**config.mk**
```make
export PLATFORM = ihp-sg13g2
export DESIGN_NAME = reg_scoreboard
export DESIGN_NICKNAME = d
export VERILOG_FILES = /design/src/rtl/reg_scoreboard.sv
export SDC_FILE = /design/constraint.sdc
export NUM_CORES = 1
export LEC_CHECK = 0
export BUFFER_PORTS_ARGS = -buffer_cell sg13g2_buf_2
export CORE_ASPECT_RATIO = 0.8
export CORE_UTILIZATION = 39
export CTS_BUF_LIST = sg13g2_buf_8
export DETAILED_ROUTE_END_ITERATION = 12
export GPL_TIMING_DRIVEN = 0
export PLACE_DENSITY = 0.69
export REMOVE_ABC_BUFFERS = 1
export SYNTH_ARGS = -nofsm -noshare
export SYNTH_HDL_FRONTEND = slang
export SYNTH_SLANG_ARGS = --single-unit
```
**constraint.sdc**
```tcl
create_clock -name clk -period 1.95 [get_ports clk]
set_input_delay 0.195 -clock clk [delete_from_list [all_inputs] [get_ports clk]]
set_output_delay 0.195 -clock clk [all_outputs]
set_load 0.005 [all_outputs]
```
**src/rtl/reg_scoreboard.sv**
```systemverilog
// Register scoreboard: per-register pending-write counters that drive the
// decode-stage RAW/full stall and a sticky underflow/overflow error flag.

// One pending-write counter plus its registered nonzero flag.
module reg_scoreboard_cnt #(
    parameter int CNT_W = 2
) (
    input  logic             clk,
    input  logic             rst,
    input  logic             inc,
    input  logic             dec,
    output logic [CNT_W-1:0] cnt,
    output logic             pend,
    output logic             bad
);
    localparam logic [CNT_W-1:0] CNT_MAX = '1;

    logic [CNT_W-1:0] cnt_q, cnt_d;
    logic             pend_q, pend_d;

    // Next count: inc+dec cancel; saturate at both ends and flag the attempt.
    always_comb begin
        cnt_d = cnt_q;
        bad   = 1'b0;
        unique case ({inc, dec})
            2'b10: begin
                if (cnt_q == CNT_MAX) bad = 1'b1;
                else                  cnt_d = cnt_q + CNT_W'(1);
            end
            2'b01: begin
                if (cnt_q == '0) bad = 1'b1;
                else             cnt_d = cnt_q - CNT_W'(1);
            end
            default: cnt_d = cnt_q;
        endcase
        pend_d = (cnt_d != '0);
    end

    // Counter and pending flag; async clear discards in-flight writes.
    always_ff @(posedge clk or posedge rst) begin
        if (rst) begin
            cnt_q  <= '0;
            pend_q <= 1'b0;
        end else begin
            cnt_q  <= cnt_d;
            pend_q <= pend_d;
        end
    end

    assign cnt  = cnt_q;
    assign pend = pend_q;
endmodule

module reg_scoreboard #(
    parameter int NUM_REGS = 16,
    parameter int ADDR_W   = 4,
    parameter int CNT_W    = 2
) (
    input  logic                clk,
    input  logic                rst,
    input  logic                id_valid,
    input  logic [ADDR_W-1:0]   src1,
    input  logic [ADDR_W-1:0]   src2,
    input  logic                use_src2,
    input  logic                id_wb_en,
    input  logic [ADDR_W-1:0]   id_dest,
    input  logic                flush,
    input  logic                wb_en,
    input  logic [ADDR_W-1:0]   wb_dest,
    output logic                stall,
    output logic [NUM_REGS-1:0] pending,
    output logic                err
);
    localparam int               SPAN    = 1 << ADDR_W;
    localparam logic [CNT_W-1:0] CNT_MAX = '1;

    logic [NUM_REGS-1:0][CNT_W-1:0] cnt;
    logic [NUM_REGS-1:0]            dec_vec, inc_vec, busy_vec, top_vec;
    logic [NUM_REGS-1:0]            pend_vec, bad_vec;
    logic [SPAN-1:0]                busy_ext, top_ext;
    logic                           src_hit, full, issue;
    logic                           err_q, err_d;

    // Per-register decode of write-back/issue and the hazard terms.
    // A same-cycle write-back clears the hazard: the register file writes
    // on negedge ahead of the decode read.
    for (genvar r = 0; r < NUM_REGS; r++) begin : g_reg
        assign dec_vec[r]  = wb_en && (wb_dest == ADDR_W'(r));
        assign inc_vec[r]  = issue && (id_dest == ADDR_W'(r));
        assign busy_vec[r] = (cnt[r] != CNT_W'(dec_vec[r]));
        assign top_vec[r]  = (cnt[r] == CNT_MAX) && !dec_vec[r];

        reg_scoreboard_cnt #(.CNT_W(CNT_W)) u_cnt (
            .clk  (clk),
            .rst  (rst),
            .inc  (inc_vec[r]),
            .dec  (dec_vec[r]),
            .cnt  (cnt[r]),
            .pend (pend_vec[r]),
            .bad  (bad_vec[r])
        );
    end

    // Widen to the full address space so any address indexes safely;
    // unimplemented registers never report busy or full.
    always_comb begin
        busy_ext                 = '0;
        top_ext                  = '0;
        busy_ext[NUM_REGS-1:0]   = busy_vec;
        top_ext[NUM_REGS-1:0]    = top_vec;
    end

    // Zero-latency stall and issue decision for the decode instruction.
    // No WAW check on id_dest: in-order write-back keeps ordering.
    always_comb begin
        src_hit = busy_ext[src1] || (use_src2 && busy_ext[src2]);
        full    = id_wb_en && top_ext[id_dest];
        stall   = !rst && id_valid && !flush && (src_hit || full);
        issue   = id_valid && !flush && !stall && id_wb_en;
        err_d   = err_q || (|bad_vec);
    end

    // Sticky error flag.
    always_ff @(posedge clk or posedge rst) begin
        if (rst) err_q <= 1'b0;
        else     err_q <= err_d;
    end

    assign pending = pend_vec;
    assign err     = err_q;
endmodule

```
==> run_results.csv <==
group,metric,value,unit
die,pin_count,41,
placed_design,dp_hpwl,16800,um
pwr,power.share.clock,20.0,%
sta,finalClockSkew,0.00249,ns
finish,finalNonFillerCells,784,
finish,utilization,47.2,%
min_path,min_from,"g_reg[8].u_cnt.cnt[1]$_DFF_PP0_",
run,cap_viol_max_count,0,
sta,grt_setup_unrepaired,"true",
pwr,switching_power,893,uW
worst_setup_path,startpoint,"wb_dest[0]",
finish,nNetsFinal,802,
drt,drc_errors,0,
grt,grt_pass1_vias,5270,
sta,timing.final.ws_setup,-0.329,ns
logic_synthesis,synthMuxAreaShare,6.12,%
placed_design,port_buffers,40,
sta,fin_crit,2.28,ns
die,die_h,165,um
worst_setup_path,start_kind,"input pin",
clock_tree,clkLatencyLatePin,0.18,ns
worst_setup_path,cp.arrival,2.34,ns
drt,first_iter_violations,564,
logic_synthesis,yosysWarnings,1,
clock_tree,numClockSinks,49,
outcome,failed_checks,"setup timing",
pwr,p_int,2.23,mW
clock_tree,root_buffer,"buf_8",
grt,grt.total_usage,9.50,%
placed_design,dp_cells,659,
grt,overflow,0,
finish,layout_common_cells,"buf_1, nor2_1, o21ai_1, buf_2, dfrbpq_1",
placed_design,place.gp.congestion,0.531,
pwr,switching_share,28.6,%
drt,dr.pass1.iters,5,
worst_setup_path,cp_slowest_cell,"nand4_1",
die,die_area,32800,um^2
logic_synthesis,synth_xor_area_share,1.05,%
worst_setup_path,path_buf_inv,6,
die,core,20900,um^2
drt,avgRoutedWirePerCell,29.4,um
worst_setup_path,required,2.02,ns
grt,antenna_found_initial,0,
worst_setup_path,critPathCaptureType,"flop",
die,rows,34,
die,start_util,39.7,%
drt,ant_nets,0,
logic_synthesis,syn_area,8300,um^2
worst_setup_path,crit_top_cell,"o21ai_1",
worst_setup_path,rr_startpoint,"g_reg[14].u_cnt.cnt[0]$_DFF_PP0_",
die,tap_cells,0,
pwr,seqPwrFrac,54.4,%
sta,finalCritPeriodShare,117,%
sta,maxSlewViolCount,0,
clock_tree,clk_pin_slew,0.03,ns
sta,setup_viol,49,
logic_synthesis,synth.avg_cell_area,12.5,um^2
logic_synthesis,syn_inst,666,
grt,grt_max_degree,9,
pwr,leakage,734,nW
clock_tree,cts_tree,"built",
drt,wl,23100,um
logic_synthesis,synth_comb_area_leader,"simple AND/OR/NAND/NOR gates",
drt,route.detailed.vias_per_inst,7.03,
logic_synthesis,synth-compound-area-share,20.2,%
finish,diodes,0,
sta,worst_pin_slew,0.514,ns
grt,grt_pass1_wl,35300,um
drt,via_count,5510,
pwr,vdd_drop_max,3.72,mV
min_path,hold_path_class,"reg -> reg",
sta,drv_fanout,0,
clock_tree,h-tree-depth,3,
logic_synthesis,synth-simple-area-share,33.6,%
sta,hold_violations,0,
worst_setup_path,max_stage_delay,0.22,ns
clock_tree,cts_buffers,9,
pwr,combPwrFrac,25.6,%
worst_setup_path,path_cells,"buf_16, buf_16, nand3b_1, buf_2, o21ai_1, and4_1, a221oi_1, a221oi_1, nand4_1, buf_4, buf_1, nor4_2, o21ai_1, buf_2, o21ai_1, a21o_1",
finish,layout_commonest_cell,"buf_1",
sta,fmax,439,MHz
clock_tree,clockBufferDepth,2,
pwr,power,3.13,mW
placed_design,pre_cts_ws,-1.22,ns
finish,drive_gt1_share,17.3,%
worst_setup_path,path_class,"in -> reg",
outcome,status,"finished with violations",
worst_setup_path,critical_path.max_fanout,6,
logic_synthesis,synth_cell_type_count,32,
logic_synthesis,yosysSeqAreaShare,28.9,%
worst_setup_path,cp_top_family,"compound AO/OA/AOI/OAI gates",
sta,slew_headroom,79.5,%
pwr,powerDensity,316,nW/um^2
finish,area_growth,19.1,%
die,dieWidth,198,um
finish,nFillCells,1305,
logic_synthesis,synth-seq-cells,49,
through the flow:
step           TNS, ns  instance area (um^2)  hold WS [ns]
2_1_floorplan   -11.51                  7650         0.296
3_3_place_gp    -61.39                  8010         0.318
3_5_place_dp    -51.88                  8260         0.317
4_1_cts          -6.30                  9730         0.327
5_1_grt         -15.42                  9880         0.345
6_report        -12.41                  9880         0.327
flip-flops by register name, summed over array words and instances (netlist names):
signal        cells
g.u_cnt.pend     16
err               1
g.u_cnt.cnt      32
per-layer routing:
| layer | GRT usage, % | vias to the layer above | wire length (um) |
|---|---|---|---|
| Metal1 | - | 2592 | - |
| Metal2 | 22.6 | 2477 | 10200 |
| Metal3 | 15.2 | 399 | 10100 |
| Metal4 | 0.699 | 42 | 2250 |
| Metal5 | 0.343 | - | 461 |
synth_stat cells (all sizes together):
cell type	count	area share [%]
a21o	18	2.8
a21oi	47	5.2
a221oi	22	3.8
a22oi	15	2.0
and2	20	2.2
and3	11	1.7
and4	5	0.87
buf	81	7.8
dfrbpq	49	29
inv	34	2.2
mux2	28	6.1
nand2	52	4.5
nand2b	11	1.2
nand3	24	2.6
nand3b	5	0.77
nand4	25	3.3
nor2	74	6.5
nor2b	17	1.9
nor3	31	3.7
nor4	9	1.3
o21ai	59	6.5
or2	14	1.5
or3	5	0.77
or4	4	0.70
xnor2	6	1.0
power by group through the flow:
| stage | Sequential [mW] | Clock, mW | Combinational [mW] |
|---|---|---|---|
| final | 1.70 | 0.625 | 0.801 |
| after global routing | 1.72 | 0.674 | 0.876 |
| after CTS | 1.69 | 0.635 | 0.758 |
| after detailed placement | 1.70 | 0 | 0.640 |
| after global placement | 1.71 | 0 | 0.571 |
| after floorplan | 1.66 | 0 | 0.397 |
worst paths after layout:
path	to	slack (ns)	cells after the start
worst min-delay path	g_reg[8].u_cnt.pend$_DFF_PP0_	0.33	1
worst max register to register	g_reg[8].u_cnt.cnt[1]$_DFF_PP0_	-0.29	13
worst max-delay path	g_reg[8].u_cnt.cnt[1]$_DFF_PP0_	-0.33	16
max in group asynchronous	g_reg[15].u_cnt.pend$_DFF_PP0_	0.56	6
min in group asynchronous	g_reg[8].u_cnt.pend$_DFF_PP0_	0.81	4
worst min register to register	g_reg[8].u_cnt.pend$_DFF_PP0_	0.33	1
cell type report:
type                            instances  area, um^2  area share, %
Multi-Input combinational cell        502        5250           53.1
Sequential cell                        49        2400           24.3
Timing Repair Buffer                  183        1790           18.2
Clock buffer                            9         212           2.15
Inverter                               34         185           1.87
Clock inverter                          7        38.1          0.386
logic make-up (layout without fill, tap and decap cells):
kind of cell           after synthesis  after routing
buffers and inverters              115            233
XOR/XNOR                             6              6
AO/OA/AOI/OAI                      161            161
flip-flops                          49             49
multiplexers                        28             28
AND/OR/NAND/NOR                    307            307
repair_timing:
item | 4_1_cts | 5_1_grt
setup endpoints to repair | 50 | 50
gates resized for setup | 73 | 14
pin swaps | 66 | 34
setup buffers | 115 | 15
hold buffers | 0 | 0
worst reg2reg max path: cells and delay by family (launching register included):
family | cells | stage delay (ns)
AOI/OAI and AO/OA | 5 | 0.68
buffers and inverters | 4 | 0.49
DFF | 1 | 0.22
and+or+nand+nor | 4 | 0.72
(Power assumes the default switching activity.)
